**config.mk**
```make
export PLATFORM = asap7
export DESIGN_NAME = sap_core_param_flat
export DESIGN_NICKNAME = d
export VERILOG_FILES = /design/src/rtl/sap_core_param_if.sv /design/src/rtl/sap_core_param.sv /design/src/flat_wrapper.sv
export SDC_FILE = /design/constraint.sdc
export NUM_CORES = 1
export LEC_CHECK = 0
export BUFFER_PORTS_ARGS = -buffer_cell BUFx3_ASAP7_75t_R
export CAP_MARGIN = 20
export CORE_MARGIN = 1
export CORE_UTILIZATION = 40
export CORNER = WC
export DETAILED_ROUTE_END_ITERATION = 16
export GPL_TIMING_DRIVEN = 0
export PLACE_DENSITY_LB_ADDON = 0.25
export SYNTH_ARGS = -nofsm -noshare
export SYNTH_HDL_FRONTEND = slang
export SYNTH_SLANG_ARGS = --single-unit
```
**constraint.sdc**
```tcl
# times in ps, capacitances in fF
create_clock -name clk -period 2280 [get_ports clk]
set_input_delay 0 -clock clk [delete_from_list [all_inputs] [get_ports clk]]
set_output_delay 0 -clock clk [all_outputs]
set_load 10 [all_outputs]
```
**src/rtl/sap_core_param_if.sv**
```systemverilog
// Memory bus between sap_core_param and its synchronous single-port program/data memory.
interface sap_core_param_if #(
    parameter int DW = 8,
    parameter int AW = 4
);
    logic [AW-1:0] mem_addr;
    logic          mem_rd_en;
    logic [DW-1:0] mem_rdata;
    logic          mem_wr_en;
    logic [DW-1:0] mem_wdata;

    modport master (output mem_addr, mem_rd_en, mem_wr_en, mem_wdata, input mem_rdata);
    modport slave  (input mem_addr, mem_rd_en, mem_wr_en, mem_wdata, output mem_rdata);
endinterface

```
**src/rtl/sap_core_param.sv**
```systemverilog
// Parametrised accumulator CPU core: FETCH/LATCH/DECODE/EXEC sequencer, PC, IR,
// A/B registers, flags, output port and optional MUL/DIV with registered memory strobes.
module sap_core_param #(
    parameter int DW         = 8,
    parameter int AW         = 4,
    parameter int HAS_MULDIV = 1
) (
    input  logic                 clk,
    input  logic                 reset,
    input  logic                 run,
    sap_core_param_if.master     mem,
    output logic                 out_valid,
    output logic [DW-1:0]        out_data,
    output logic [AW-1:0]        pc,
    output logic [DW-1:0]        a_reg,
    output logic [DW-1:0]        b_reg,
    output logic                 flag_z,
    output logic                 flag_c,
    output logic                 halted
);
    typedef enum logic [2:0] {
        S_IDLE, S_FETCH, S_LATCH, S_DECODE, S_EXEC, S_HALT
    } state_e;

    localparam logic [3:0] OP_SUB = 4'b0001, OP_ADD = 4'b0010, OP_STA = 4'b0011;
    localparam logic [3:0] OP_LDB = 4'b0100, OP_LDA = 4'b1000, OP_JMP = 4'b1001;
    localparam logic [3:0] OP_DIV = 4'b1010, OP_JZ  = 4'b1011, OP_MUL = 4'b1100;
    localparam logic [3:0] OP_OUT = 4'b1110, OP_HLT = 4'b1111;

    function automatic logic needs_operand(input logic [3:0] op);
        case (op)
            OP_LDA, OP_LDB, OP_ADD, OP_SUB: needs_operand = 1'b1;
            OP_MUL, OP_DIV:                 needs_operand = (HAS_MULDIV != 0);
            default:                        needs_operand = 1'b0;
        endcase
    endfunction

    state_e          state_q, state_d;
    logic [AW-1:0]   pc_q, pc_d;
    logic [3:0]      ir_op_q, ir_op_d;
    logic [AW-1:0]   ir_m_q, ir_m_d;
    logic [DW-1:0]   a_q, a_d, b_q, b_d;
    logic            z_q, z_d, c_q, c_d;
    logic [DW-1:0]   out_data_q, out_data_d;
    logic            out_valid_q, out_valid_d;
    logic            halted_q, halted_d;
    logic [AW-1:0]   addr_q, addr_d;
    logic            rd_q, rd_d, wr_q, wr_d;
    logic [DW-1:0]   wdata_q, wdata_d;

    logic [3:0]      rd_op;
    logic [AW-1:0]   rd_m;
    logic [DW:0]     sum, diff;
    logic [2*DW-1:0] prod;
    logic [DW-1:0]   quo;

    always_comb begin
        state_d     = state_q;
        pc_d        = pc_q;
        ir_op_d     = ir_op_q;
        ir_m_d      = ir_m_q;
        a_d         = a_q;
        b_d         = b_q;
        z_d         = z_q;
        c_d         = c_q;
        out_data_d  = out_data_q;
        out_valid_d = 1'b0;
        addr_d      = addr_q;
        rd_d        = 1'b0;
        wr_d        = 1'b0;
        wdata_d     = wdata_q;
        rd_op       = mem.mem_rdata[DW-1 -: 4];
        rd_m        = mem.mem_rdata[AW-1:0];
        sum         = {1'b0, a_q} + {1'b0, mem.mem_rdata};
        diff        = {1'b0, a_q} - {1'b0, mem.mem_rdata};
        prod        = {{DW{1'b0}}, a_q} * {{DW{1'b0}}, mem.mem_rdata};
        quo         = (mem.mem_rdata == '0) ? '1 : a_q / mem.mem_rdata;

        case (state_q)
            S_IDLE:  if (run) state_d = S_FETCH;
            S_FETCH: state_d = S_LATCH;
            S_LATCH: begin
                // Strobes seen in DECODE are registered here from the incoming instruction word.
                ir_op_d = rd_op;
                ir_m_d  = rd_m;
                pc_d    = pc_q + AW'(1);
                state_d = S_DECODE;
                if (needs_operand(rd_op)) begin
                    rd_d   = 1'b1;
                    addr_d = rd_m;
                end else if (rd_op == OP_STA) begin
                    wr_d    = 1'b1;
                    addr_d  = rd_m;
                    wdata_d = a_q;
                end else if (rd_op == OP_OUT) begin
                    out_valid_d = 1'b1;
                    out_data_d  = a_q;
                end
            end
            S_DECODE: begin
                if (needs_operand(ir_op_q)) begin
                    state_d = S_EXEC;
                end else if (ir_op_q == OP_HLT) begin
                    state_d = S_HALT;
                end else begin
                    state_d = S_FETCH;
                    if (ir_op_q == OP_JMP || (ir_op_q == OP_JZ && z_q)) pc_d = ir_m_q;
                end
            end
            S_EXEC: begin
                state_d = S_FETCH;
                case (ir_op_q)
                    OP_LDA: begin a_d = mem.mem_rdata; z_d = (mem.mem_rdata == '0); c_d = 1'b0; end
                    OP_LDB: begin b_d = mem.mem_rdata; z_d = (mem.mem_rdata == '0); c_d = 1'b0; end
                    OP_ADD: begin b_d = sum[DW-1:0];  z_d = (sum[DW-1:0] == '0);  c_d = sum[DW]; end
                    OP_SUB: begin b_d = diff[DW-1:0]; z_d = (diff[DW-1:0] == '0); c_d = diff[DW]; end
                    OP_MUL: begin
                        b_d = prod[DW-1:0];
                        z_d = (prod[DW-1:0] == '0);
                        c_d = |prod[2*DW-1:DW];
                    end
                    OP_DIV: begin b_d = quo; z_d = (quo == '0); c_d = (mem.mem_rdata == '0); end
                    default: ;
                endcase
            end
            S_HALT:  if (run) state_d = S_FETCH;
            default: state_d = S_IDLE;
        endcase

        // Every entry into FETCH issues the instruction read at the (possibly redirected) pc.
        if (state_d == S_FETCH) begin
            rd_d   = 1'b1;
            addr_d = pc_d;
        end
        halted_d = (state_d == S_HALT);
    end

    always_ff @(posedge clk) begin
        if (reset) begin
            state_q     <= S_IDLE;
            pc_q        <= '0;
            ir_op_q     <= '0;
            ir_m_q      <= '0;
            a_q         <= '0;
            b_q         <= '0;
            z_q         <= 1'b0;
            c_q         <= 1'b0;
            out_data_q  <= '0;
            out_valid_q <= 1'b0;
            halted_q    <= 1'b0;
            addr_q      <= '0;
            rd_q        <= 1'b0;
            wr_q        <= 1'b0;
            wdata_q     <= '0;
        end else begin
            state_q     <= state_d;
            pc_q        <= pc_d;
            ir_op_q     <= ir_op_d;
            ir_m_q      <= ir_m_d;
            a_q         <= a_d;
            b_q         <= b_d;
            z_q         <= z_d;
            c_q         <= c_d;
            out_data_q  <= out_data_d;
            out_valid_q <= out_valid_d;
            halted_q    <= halted_d;
            addr_q      <= addr_d;
            rd_q        <= rd_d;
            wr_q        <= wr_d;
            wdata_q     <= wdata_d;
        end
    end

    assign mem.mem_addr  = addr_q;
    assign mem.mem_rd_en = rd_q;
    assign mem.mem_wr_en = wr_q;
    assign mem.mem_wdata = wdata_q;
    assign out_valid     = out_valid_q;
    assign out_data      = out_data_q;
    assign pc            = pc_q;
    assign a_reg         = a_q;
    assign b_reg         = b_q;
    assign flag_z        = z_q;
    assign flag_c        = c_q;
    assign halted        = halted_q;
endmodule

```
**src/flat_wrapper.sv**
```systemverilog
// flat-port wrapper written by rule: the top's interface ports become plain ports
module sap_core_param_flat 
#(
    parameter int DW         = 8,
    parameter int AW         = 4,
    parameter int HAS_MULDIV = 1
)
  (clk, reset, run, out_valid, out_data, pc, a_reg, b_reg, flag_z, flag_c, halted, mem_mem_addr, mem_mem_rd_en, mem_mem_wr_en, mem_mem_wdata, mem_mem_rdata);
  sap_core_param_if #(.DW(DW), .AW(AW)) mem_i ();
  input  logic clk;
  input  logic reset;
  input  logic run;
  output logic out_valid;
  output logic [DW-1:0] out_data;
  output logic [AW-1:0] pc;
  output logic [DW-1:0] a_reg;
  output logic [DW-1:0] b_reg;
  output logic flag_z;
  output logic flag_c;
  output logic halted;
  output wire logic [$bits(mem_i.mem_addr)-1:0] mem_mem_addr;
  output wire logic [$bits(mem_i.mem_rd_en)-1:0] mem_mem_rd_en;
  output wire logic [$bits(mem_i.mem_wr_en)-1:0] mem_mem_wr_en;
  output wire logic [$bits(mem_i.mem_wdata)-1:0] mem_mem_wdata;
  input wire logic [$bits(mem_i.mem_rdata)-1:0] mem_mem_rdata;
  assign mem_mem_addr = mem_i.mem_addr;
  assign mem_mem_rd_en = mem_i.mem_rd_en;
  assign mem_mem_wr_en = mem_i.mem_wr_en;
  assign mem_mem_wdata = mem_i.mem_wdata;
  assign mem_i.mem_rdata = mem_mem_rdata;
  sap_core_param #(.DW(DW), .AW(AW), .HAS_MULDIV(HAS_MULDIV)) u_core (.clk(clk), .reset(reset), .run(run), .mem(mem_i), .out_valid(out_valid), .out_data(out_data), .pc(pc), .a_reg(a_reg), .b_reg(b_reg), .flag_z(flag_z), .flag_c(flag_c), .halted(halted));
endmodule
```
# After elaboration in Yosys (flattened, before gate mapping)
# Index checks and enable logic that the tools add are counted.
# Widths: inputs -> output; s select.
[totals]
ff_bits = 57
latch_bits = 0
mem_bits_rw = 0
mem_bits_ro = 0
in_bits = 11
out_inout_bits = 46
word_cells = 97
memories = 0
[classes]
n_addsub = 3
mul = 1
div_mod_pow = 1
order_cmp = 0
n_eq_ne = 24
shift = 0
n_mux = 25
bitwise = 3
n_reduce_logical = 25
[ops]
columns = ["operator", "n"]
rows = [
  ["$eq 4x4->1 const B", 10],
  ["$logic_not 8->1", 5],
  ["$pmux 8 s5", 1],
  ["$mux 4", 7],
  ["$mul 8x8->16", 1],
  ["$pmux 3 s5", 1],
  ["$eq 4x2->1 const B", 3],
  ["$reduce_or 6->1", 2],
  ["$pmux 1 s5", 2],
  ["$reduce_bool 5->1", 2],
  ["$add 8x8->9", 1],
  ["$eq 3x3->1 const B", 3],
  ["$mux 1", 9],
  ["$mux 3", 3],
  ["$sub 8x8->9", 1],
  ["$div 8x8->8", 1],
  ["$eq 4x1->1 const B", 2],
  ["$eq 4x3->1 const B", 2],
  ["$mux 8", 1],
  ["$pmux 4 s2", 1],
  ["$reduce_and 2->1", 4],
  ["$reduce_or 8->1", 1],
  ["$eq 3x1->1 const B", 2],
  ["$eq 3x2->1 const B", 2],
  ["other kinds (12)", 15],
]

# Longest topological paths before layout
# Gate-level depths: netlist of run 1.
[depth]
depth_word = 9
ltp_mapped = 45
depth_no_buf = 41

# Worst setup path before layout of run 1
# Ideal clock, no wire load.
[synth_path]
kind = "flip-flop to flip-flop"
start = "register u_core.a_q[5] (netlist: u_core.a_reg[5])"
end = "register u_core.b_q[0] (netlist: u_core.b_reg[0])"
setup_ps = 8.4
arrival_ps = 1881.8
required_ps = 2271.6
path_slack_ps = 389.8
path_stages_with_launch = 42
path_buffers = 3
synth_period_minus_slack_ps = 1890.2
cell_sequence = "DFFHQNx1 > BUFx2 > OA211x2 > AO21x1 > AO31x2 > MAJx2 > OR3x1 > XNOR2x2 > INVx1 > FAx1 > INVx1 > AO211x2 > OA211x2 > XNOR2x2 > FAx1 > INVx1 > MAJx2 > AO21x1 > [... 6 more ...] > AOI221x1 > AOI211x1 > AO221x1 > OA21x2 > BUFx6f > OA21x2 > OR3x2 > FAx1 > INVx1 > MAJx2 > MAJx2 > XNOR2x2 > AOI211x1 > XOR2x2 > NOR2x1 > OR5x1 > AO21x1 > AO31x2"
[synth_between]
elab_chain_cells = 3
[synth_rtl]
columns = ["element", "line_no", "source"]
rows = [
  ["from (decl)", "sap_core_param.sv:42", "logic [DW-1:0] a_q, a_d, b_q, b_d;"],
  ["from (signal assigned)", "sap_core_param.sv:144", "a_q <= '0;"],
  ["from (signal assigned)", "sap_core_param.sv:160", "a_q <= a_d;"],
  ["$div 8x8->8", "sap_core_param.sv:77", "quo = (mem.mem_rdata == '0) ? '1 : a_q / mem.mem_rdata;"],
  ["$mux 8", "sap_core_param.sv:77", ""],
  ["$pmux 8 s5", "sap_core_param.sv:112", "case (ir_op_q)"],
  ["to (signal assigned)", "sap_core_param.sv:145", "b_q <= '0;"],
  ["to (signal assigned)", "sap_core_param.sv:161", "b_q <= b_d;"],
  ["to (decl)", "sap_core_param.sv:42", ""],
]
# No other way between the ends.
# A chain may end at the register's enable or synchronous reset.

# Worst setup path in the final report of run 1
# Same ends and word-level chain as after synthesis.

==> results of run 1 <==
[worst paths after layout]
check	cells after the start	to	slack, ps	start
worst min register to register	1	u_core.b_reg[1]	85	u_core.b_reg[1]
worst max register to register	43	u_core.b_reg[0]	249	u_core.a_reg[5]
worst max-delay path	43	u_core.b_reg[0]	249	u_core.a_reg[5]
worst min-delay path	5	u_core.state_q[0]	6	run
[metal layers]
metal,track usage,up-vias,routed length [um]
M5,0.0167,0,54
M2,0.235,4706,1050
M6,0,0,0
M4,0.0168,61,258
M7,0,-,0
M1,-,3116,-
M3,0.196,522,1330
[what timing repair did]
action	CTS	global route
hold buffers	5	0
setup buffers	0	0
hold endpoints to repair	13	0
[critical path, delay by kind of cell, from the launching register on]
kind | cells | cell delay [ps]
DFF | 1 | 97
and+or+nand+nor | 9 | 409
buffers and inverters | 7 | 221
adders and majority gates | 6 | 336
xor gates and xnor gates | 5 | 257
AOI/OAI and AO/OA | 16 | 703
[cell families (layout without fill, tap and decap cells)]
logic type	Yosys count	in the layout	synth area share
simple gates	284	284	0.245
fa+ha+maj	75	75	0.128
compound gates	215	215	0.248
xor+xnor	63	63	0.0961
flops	57	57	0.157
buf+inv	230	306	0.126
[power breakdown]
part | switching (mW) | internal, mW | total, mW
Combinational | 0.0293 | 0.0212 | 0.0521
Clock | 0.00917 | 0.0114 | 0.0206
Sequential | 0.00181 | 0.0291 | 0.0311
Total | 0.0403 | 0.0618 | 0.104
[per-stage QoR]
| step | std cells | utilization | cell area, um2 |
|---|---|---|---|
| after floorplan | 924 | - | 106 |
| after global placement | 1097 | 0.441 | 114 |
| after detailed placement | 1097 | 0.441 | 114 |
| after CTS | 1118 | 0.450 | 116 |
| after global routing | 1118 | 0.450 | 116 |
| final | 1118 | 0.450 | 116 |
[area by class of cell]
class,count,area [um2],area share
buffer,103,7.77,0.0669
clock buffer,14,1.76,0.0152
clock inverter,2,0.175,0.00151
inverter,127,5.55,0.0478
multi-input combinational,637,75.6,0.651
sequential,57,16.6,0.143
tap,118,3.44,0.0296
timing repair buffer,60,5.18,0.0446
[synth_stat cells, types with 9 or more instances]
cell type	n	area, um2
BUFx2	97	7.07
XOR2x2	16	2.57
OR4x1	12	1.22
FAx1	50	10.2
AOI211x1	11	1.92
XNOR2x2	44	7.06
AND3x1	38	3.32
OR2x2	17	1.49
OAI21x1	12	1.40
INVx1	127	5.55
AND4x1	9	0.919
NOR2x1	40	3.50
MAJx2	25	3.28
DFFHQNx1	57	16.6
OA21x2	21	2.14
AO21x1	47	4.11
OA211x2	61	7.12
AND2x2	62	5.42
NAND2x1	66	5.77
AO221x1	18	2.62
AOI21x1	15	1.75
OR3x1	23	2.01
==> metrics.md, run 1 <==
| Metric | Value |
|---|---|
| Worst path max stage delay | `97 ps` |
| Die area | `333 um2` |
| Power per Cell Area | `894 nW/um2` |
| Vias in the first global route | `7518` |
| WHS | `5.66 ps` |
| Core Area | `258 um2` |
| Slew headroom | `0.373` |
| VDD IR max | `0.811 mV` |
| Pre-Repair DR Iteration Count | `4` |
| Row count | `59` |
| Worst slew pin tran | `201 ps` |
| Total CTS buffers | `9` |
| Routed Antenna Nets | `0` |
| Io pins | `57` |
| Max Buffers Root-to-Sink | `2` |
| Drt drc | `0` |
| Mapped Avg Cell Area | `0.114 um2` |
| Post-Syn Nets | `985` |
| CTS Sinks | `57` |
| Setup TNS Final | `0 ps` |
| DR iter-0 viols | `215` |
| Synth Instances | `924` |
| Critical path's slowest cell | `DFFHQNx1` |
| Clock Latency Late Sink | `92 ps` |
| Asr flop ratio synth | `0` |
| Max Clk Rate | `492 MHz` |
| Htree depth | `3` |
| RSZ-0062 raised after global routing | `false` |
| N_diodes | `0` |
| Most common cell after layout, fill and taps aside | `INVx1` |
| Placer Congestion | `0.607` |
| Largest net degree at the start of global routing | `13` |
| Global route overflow | `0` |
| Synth Cell Area | `106 um2` |
| Clock-pin slew on the worst setup and hold paths | `32 ps` |
| Die width | `18.2 um` |
| Synth-to-layout area growth | `10.0%` |
| Cell leakage power | `1690 nW` |
| CTS resizes | `0` |
| Final Cycle Share | `0.891` |
| Crit path arrival time | `2125 ps` |
| Ys flop type | `DFFHQNx1` |
| Initial Util | `0.409` |
| CTS root buffer | `BUFx4` |
| Max-cap violations | `0` |
| Detailed placement HPWL | `2080 um` |
| Synth warnings | `1` |
| Vias | `8405` |
| Wire per inst | `2.41 um` |
| Total track usage | `0.0960` |
| Status | `completed` |
| Final worst slack | `249 ps` |
| Most frequent cells in the layout | `INVx1 (127), BUFx2 (102), NAND2x1 (66), AND2x2 (62), OA211x2 (61)` |
| Port-buffer cells | `55` |
| Die height | `18.2 um` |
| CTS tree | `built` |
| Max Clock Skew | `6.63 ps` |
| Pre-CTS WS | `259 ps` |
| Register area share after synthesis | `0.157` |
| Share of cells above drive strength 1 | `0.443` |
| Final Hold Viols | `0` |
| Final Max Slew Viols | `0` |
| Worst Setup Path Type | `reg2reg` |
| Required @ worst endpoint | `2374 ps` |
| Final critical-path required period | `2031 ps` |
| Netlist cell types | `40` |
| Final setup violation count | `0` |
| Drt total wl | `2690 um` |
| Critical Path End Type | `flip-flop` |
| Worst-path fanout max | `10` |
| Worst path most repeated cell | `AO21x1` |
| DR vias/cell | `7.52` |
| Synthesized flop and latch total | `57` |
| Critical path launch point type | `flip-flop` |
| Fillers | `1437` |
| Nets | `1056` |
| Tot Pwr | `0.104 mW` |
| Wire length of the first global-routing pass | `4090 um` |
| Min-delay worst type | `in2reg` |
Power figures use the tool's default switching activity.
==> inputs of run 2 (changes only) <==
--- a/config.mk
+++ b/config.mk
@@ -13,6 +13,7 @@
 export DETAILED_ROUTE_END_ITERATION = 16
 export GPL_TIMING_DRIVEN = 0
 export PLACE_DENSITY_LB_ADDON = 0.25
+export RECOVER_POWER = 100
 export SYNTH_ARGS = -nofsm -noshare
 export SYNTH_HDL_FRONTEND = slang
 export SYNTH_SLANG_ARGS = --single-unit
==> metrics.md, run 2 (synthesis gave the netlist of run 1 again) <==
| Metric | Value |
|---|---|
| Final Max Slew Viols | `0 (unchanged)` |
| Worst path most repeated cell | `AO21x1` |
| Htree depth | `3 (unchanged)` |
| Worst-path fanout max | `10 (unchanged)` |
| WHS | `5.68 ps (+0.0197 ps)` |
| Final setup violation count | `0 (unchanged)` |
| Status | `completed` |
| Reg power frac | `0.301 (+0.002)` |
| Required @ worst endpoint | `2374 ps (about the same)` |
| Finished Cell Area | `115 um2 (-0.70%)` |
| Core Area | `258 um2 (unchanged)` |
| P_int | `0.0613 mW (-0.86%)` |
| Buf/Inv on CP | `7 (unchanged)` |
| Final worst slack | `229 ps (-20.5 ps)` |
| Pre-CTS WS | `259 ps (unchanged)` |
| Port-buffer cells | `55 (unchanged)` |
| Critical path launch point type | `flip-flop` |
| Die height | `18.2 um (unchanged)` |
| Critical Path End Type | `flip-flop` |
| Fillers | `1453 (+1.1%)` |
| Placed Instances | `1097 (unchanged)` |
| Comb power frac | `0.499 (-0.003)` |
| VDD IR max | `0.812 mV (+0.12%)` |
| Row count | `59 (unchanged)` |
| Clock Latency Late Sink | `92 ps (about the same)` |
| Max Clk Rate | `487 MHz (-1.0%)` |
| Nets | `1056 (unchanged)` |
| RSZ-0062 raised after global routing | `false` |
| Wire length on M3 | `1340 um (+0.38%)` |
| Critical path launch point | `u_core.a_reg[5]` |
| Power per Cell Area | `894 nW/um2 (about the same)` |
| DR iter-0 viols | `215 (unchanged)` |
| Final Hold Viols | `0 (unchanged)` |
| Most frequent cells in the layout | `BUFx2 (150), INVx1 (127), NAND2x1 (66), AND2x2 (62), OA211x2 (61)` |
| Wire length on M4 | `251 um (-2.7%)` |
| Worst slew pin tran | `202 ps (+0.888 ps)` |
| Vias | `8461 (+0.67%)` |
| Initial Util | `0.409 (unchanged)` |
| Crit Reg-Reg Startpoint | `u_core.a_reg[5]` |
| Io pins | `57 (unchanged)` |
| Post-CTS Setup Inserts | `0 (unchanged)` |
| Sw power | `0.0402 mW (-0.26%)` |
| Wire per inst | `2.40 um (-0.11%)` |
| Vias in the first global route | `7518 (unchanged)` |
| Slew headroom | `0.370 (-0.00278)` |
| Critical path's slowest cell | `DFFHQNx1` |
| Final Cycle Share | `0.900 (+0.00897)` |
| Dpl cell area | `114 um2 (unchanged)` |
| Util after Layout | `0.447 (-0.00316)` |
| Wire length of the first global-routing pass | `4090 um (unchanged)` |
| Max Clock Skew | `6.88 ps (+0.245 ps)` |
| Critical path's top delay family | `compound AO/OA/AOI/OAI gates` |
| Die width | `18.2 um (unchanged)` |
| Placer Congestion | `0.607 (unchanged)` |
| Min-delay worst type | `in2reg` |
| M2 wire length | `1050 um (+0.29%)` |
| Total track usage | `0.0960 (unchanged)` |
| Drt drc | `0 (unchanged)` |
| Detailed placement HPWL | `2080 um (unchanged)` |
| CTS Sinks | `57 (unchanged)` |
| Most common cell after layout, fill and taps aside | `BUFx2` |
| CTS root buffer | `BUFx4` |
| Setup TNS Final | `0 ps (unchanged)` |
| Largest net degree at the start of global routing | `13 (unchanged)` |
| Max-cap violations | `0 (unchanged)` |
| Cell leakage power | `1640 nW (-3.3%)` |
| Final critical-path required period | `2051 ps (+20.5 ps)` |
| Clock share of power | `0.199 (about the same)` |
| Post-route insts no fill | `1118 (unchanged)` |
| Routed Antenna Nets | `0 (unchanged)` |
| Total CTS buffers | `9 (unchanged)` |
| Hold_sp | `run` |
| Synth-to-layout area growth | `9.23%` |
| Sw Ratio | `0.390 (+0.00160)` |
| Die area | `333 um2 (unchanged)` |
| Max Buffers Root-to-Sink | `2 (unchanged)` |
| Worst path max stage delay | `97 ps (about the same)` |
| Worst reg-to-reg setup slack | `229 ps (-20 ps)` |
| DR vias/cell | `7.57 (+0.67%)` |
| Clock-pin slew on the worst setup and hold paths | `32 ps (about the same)` |
| Worst Setup Path Type | `reg2reg` |
| N_diodes | `0 (unchanged)` |
| Pre-Repair DR Iteration Count | `5 (+1)` |
| Tot Pwr | `0.103 mW (-0.67%)` |
| Share of cells above drive strength 1 | `0.443 (unchanged)` |
| Crit path arrival time | `2145 ps (+20 ps)` |
| CTS tree | `built` |
| Drt total wl | `2690 um (-0.11%)` |
| Global route overflow | `0 (unchanged)` |
[run 2: path summary, 6_finish.rpt]
check,end,cells past startpoint
max,u_core.b_reg[0],43
min reg2reg,u_core.b_reg[1],1
min,u_core.state_q[0],5
max reg2reg,u_core.b_reg[0],43
[run 2: timing repair]
| action | 4_1_cts | 5_1_grt |
|---|---|---|
| hold buffers | 5 | 0 |
| resized for setup | 0 | 0 |
| endpoints found under the hold margin | 13 | 0 |
| endpoints found under the setup margin | 0 | 0 |
[run 2: worst min-delay path: stages]
cell and delay (ps):
BUFx2 23, BUFx3 27, AO21x1 30, NAND2x1 21
AOI21x1 17
[run 2: routing by layer]
layer  GRT usage  up-vias  share of wire
M5        0.0167        4          0.017
M6             0        0        0.00074
M1             -     3116              -
M2         0.235     4755           0.39
M3         0.196      536           0.50
M4        0.0168       50          0.093
M7             0        -              0
[run 2: area by class of cell]
class	count	area (um2)	area share
buffer	103	7.63	0.0661
multi-input combinational	637	75.6	0.656
inverter	127	5.55	0.0482
timing repair buffer	60	4.51	0.0391
tap	118	3.44	0.0298
clock inverter	2	0.175	0.00152
sequential	57	16.6	0.144
clock buffer	14	1.76	0.0153
[run 2: power by group through the flow]
stage                     combinational [mW]  clock [mW]  sequential, mW
after floorplan                       0.0438           0          0.0318
after global placement                0.0515           0          0.0320
after detailed placement              0.0517           0          0.0320
after CTS                             0.0520      0.0208          0.0311
after global routing                  0.0536      0.0217          0.0312
final                                 0.0515      0.0206          0.0311
==> inputs of run 3 (changes only) <==
--- a/config.mk
+++ b/config.mk
@@ -5,6 +5,7 @@
 export SDC_FILE = /design/constraint.sdc
 export NUM_CORES = 1
 export LEC_CHECK = 0
+export ABC_AREA = 1
 export BUFFER_PORTS_ARGS = -buffer_cell BUFx3_ASAP7_75t_R
 export CAP_MARGIN = 20
 export CORE_MARGIN = 1
==> metrics.md, run 3 <==
| Metric | Value |
|---|---|
| Status | `completed` |
| Multi-input logic area | `82.9 um2 (+9.7%)` |
| Max Clock Skew | `6.36 ps (-0.520 ps)` |
| Sw Ratio | `0.347 (-0.0425)` |
| M2 wire length | `1070 um (+2.1%)` |
| CTS resizes | `0 (unchanged)` |
| Wire length on M4 | `202 um (-20%)` |
| Drt total wl | `2620 um (-2.7%)` |
| Area share of the largest cell type after synthesis | `0.146 (-0.0114)` |
| Top cell types by occurrence after synthesis | `INVx1 (189), NAND2x1 (127), NOR2x1 (123)` |
| Worst-path fanout max | `10 (unchanged)` |
| Most frequent cells in the layout | `INVx1 (189), NAND2x1 (127), NOR2x1 (123), BUFx2 (118), AOI21x1 (62)` |
| Reg power frac | `0.393 (+0.092)` |
| Worst path most repeated cell | `AOI21x1` |
| Crit path arrival time | `2047 ps (-98 ps)` |
| FF/Latch Area | `16.6 um2 (unchanged)` |
| Final Hold Viols | `0 (unchanged)` |
| Placer Congestion | `0.577 (-4.9%)` |
| Cell leakage power | `1650 nW (+0.57%)` |
| Synthesized flop and latch total | `57 (unchanged)` |
| Worst path max stage delay | `111 ps (+14 ps)` |
| Synth warnings | `1 (unchanged)` |
| Die width | `18.9 um (+3.4%)` |
| Critical path's slowest cell | `DFFHQNx1` |
| Count leader, synth | `INVx1` |
| Xor/xnor cell area share of the yosys netlist | `0.0818 (-0.0143)` |
| N_diodes | `0 (unchanged)` |
| VDD IR max | `0.330 mV (-59%)` |
| DR iter-0 viols | `135 (-37%)` |
| Nets | `1178 (+12%)` |
| Max-cap violations | `0 (unchanged)` |
| Sw power | `0.0228 mW (-43%)` |
| CTS root buffer | `BUFx4` |
| Area leader, netlist | `DFFHQNx1` |
| Most common cell after layout, fill and taps aside | `INVx1` |
| Wire length on M3 | `1310 um (-2.0%)` |
| Fillers | `1536 (+5.7%)` |
| Final critical-path required period | `1980 ps (-71.7 ps)` |
| Slew headroom | `0.446 (+0.0764)` |
| Critical path launch point type | `flip-flop` |
| Total track usage | `0.0904 (-0.00558)` |
| P_int | `0.0412 mW (-33%)` |
| Port-buffer cells | `53 (-3.6%)` |
| Largest net degree at the start of global routing | `12 (-1)` |
| Share of cells above drive strength 1 | `0.293 (-0.150)` |
| Min-delay worst type | `in2reg` |
| Routed Antenna Nets | `0 (unchanged)` |
| CTS tree | `built` |
| CTS Sinks | `57 (unchanged)` |
| Critical Path End Type | `flip-flop` |
| Post-CTS Setup Inserts | `0 (unchanged)` |
| Max Clk Rate | `505 MHz (+3.6%)` |
| Synth-to-layout area growth | `8.24%` |
| Compound-Gate Fraction of Synth Area | `0.253 (+0.00520)` |
| Worst slew pin tran | `177 ps (-24.5 ps)` |
| Ys flop type | `DFFHQNx1` |
| Total CTS buffers | `9 (unchanged)` |
| Htree depth | `3 (unchanged)` |
| Mapped Avg Cell Area | `0.109 um2 (-4.9%)` |
| Synth Instances | `1048 (+13%)` |
| Final setup violation count | `0 (unchanged)` |
| Drt drc | `0 (unchanged)` |
| Initial Util | `0.405 (-0.00415)` |
| Io pins | `57 (unchanged)` |
| DR vias/cell | `6.86 (-9.3%)` |
| Clock-pin slew on the worst setup and hold paths | `30 ps (-2 ps)` |
| Post-Syn Nets | `1109 (+13%)` |
| Clock Latency Late Sink | `91 ps (about the same)` |
| Worst Setup Path Type | `reg2reg` |
| Vias in the first global route | `7870 (+4.7%)` |
| Dpl cell area | `122 um2 (+7.3%)` |
| Wire per inst | `2.10 um (-13%)` |
| Comb power frac | `0.345 (-0.154)` |
| Final Max Slew Viols | `0 (unchanged)` |
| Row count | `62 (+5.1%)` |
| Area share of and/or/nand/nor cells after synthesis | `0.299 (+0.0547)` |
| Register area share after synthesis | `0.146 (-0.0114)` |
| Final Cycle Share | `0.868 (-0.0314)` |
| Global route overflow | `0 (unchanged)` |
| Largest cells by area after synthesis | `DFFHQNx1 (15%), NAND2x1 (9.8%), NOR2x1 (9.5%)` |
| Core Area | `281 um2 (+8.9%)` |
| Die height | `18.9 um (+3.4%)` |
| Adder-cell share of the synthesized area | `0.0943 (-0.0335)` |
| Clock share of power | `0.262 (+0.063)` |
| Largest family of logic cells by synthesized area | `simple AND/OR/NAND/NOR gates` |
| Asr flop ratio synth | `0 (unchanged)` |
| RSZ-0062 raised after global routing | `false` |
| Synth Cell Area | `114 um2 (+7.8%)` |
| Detailed placement HPWL | `2140 um (+2.7%)` |
| Netlist cell types | `42 (+5.0%)` |
| Vias | `8540 (+0.93%)` |
| Die area | `356 um2 (+7.0%)` |
| Max Buffers Root-to-Sink | `2 (unchanged)` |
| Wire length of the first global-routing pass | `4120 um (+0.78%)` |
| Pre-Repair DR Iteration Count | `4 (-1)` |
| Required @ worst endpoint | `2348 ps (-26 ps)` |
| Power per Cell Area | `533 nW/um2 (-40%)` |
| Setup TNS Final | `0 ps (unchanged)` |
| Finished Cell Area | `123 um2 (+6.9%)` |
run 3: changes by cell type after synthesis, moves of 15 or more:
cell     change
AND3x1      -22
OA211x2     -37
AND2x2      -25
NAND2x1     +61
AOI21x1     +47
OAI21x1     +41
INVx1       +62
MAJx2       -21
NOR2x1      +83
OR2x2       -15
XNOR2x2     -33
BUFx2       -31
XOR2x2      +30
run 3: logic make-up after synthesis:
| group | after synthesis |
|---|---|
| AND/OR/NAND/NOR | 363 |
| buffers and inverters | 268 |
| AO/OA/AOI/OAI | 248 |
| XOR/XNOR | 58 |
| flip-flops | 57 |
| adder cells (fa/ha/maj) | 54 |
run 3: final timing paths:
kind | startpoint | endpoint | slack [ps] | cells past startpoint
max | u_core.a_reg[6] | u_core.b_reg[0] | 300 | 44
min | mem_mem_rdata[6] | u_core.mem.mem_wr_en | 9 | 4
min reg2reg | u_core.ir_m_q[1] | u_core.ir_m_q[1] | 77 | 1
max reg2reg | u_core.a_reg[6] | u_core.b_reg[0] | 300 | 44
run 3: layer usage:
layer	share of wire	GRT usage
M2	0.41	0.217
M3	0.50	0.188
M4	0.077	0.0178
M5	0.012	0.0129
M6	0	0
M7	0	0
run 3: cell type report:
class | count | area share
clock buffer | 12 | 0.0110
inverter | 195 | 0.0701
multi-input combinational | 723 | 0.673
timing repair buffer | 58 | 0.0351
buffer | 73 | 0.0453
clock inverter | 2 | 0.00118
tap | 124 | 0.0293
sequential | 57 | 0.135
run 3: repair_timing:
action / in CTS / in global routing
hold buffers: 5 / 0
endpoints found under the hold margin: 6 / 0
endpoints found under the setup margin: 0 / 0
run 3: power groups by stage:
| stage | logic, mW | clock network (mW) | registers (mW) |
|---|---|---|---|
| 6_report | 0.0227 | 0.0172 | 0.0258 |
| 5_1_grt | 0.0236 | 0.0182 | 0.0259 |
| 4_1_cts | 0.0230 | 0.0174 | 0.0258 |
| 3_5_place_dp | 0.0228 | 0 | 0.0267 |
| 3_3_place_gp | 0.0228 | 0 | 0.0267 |
| 2_1_floorplan | 0.0193 | 0 | 0.0266 |
run 3: metrics by stage:
stage	util	instances	power, mW	hold WS, ps	setup WS (ps)
final	0.438	1244	0.0657	8.66	300
after global placement	0.434	1225	0.0495	45.7	334
after CTS	0.441	1244	0.0662	6.11	329
after floorplan	-	1048	0.0459	26.5	497
after global routing	0.438	1244	0.0677	4.80	205
after detailed placement	0.434	1225	0.0495	44.8	335
run 3: worst max-delay path, delay by kind of cell, from the launching register on:
kind / cells / cell delay (ps)
adder cells (fa/ha/maj): 4 / 248
buffers and inverters: 10 / 417
AO/OA/AOI/OAI: 22 / 885
flip-flops: 1 / 111
AND/OR/NAND/NOR: 8 / 283
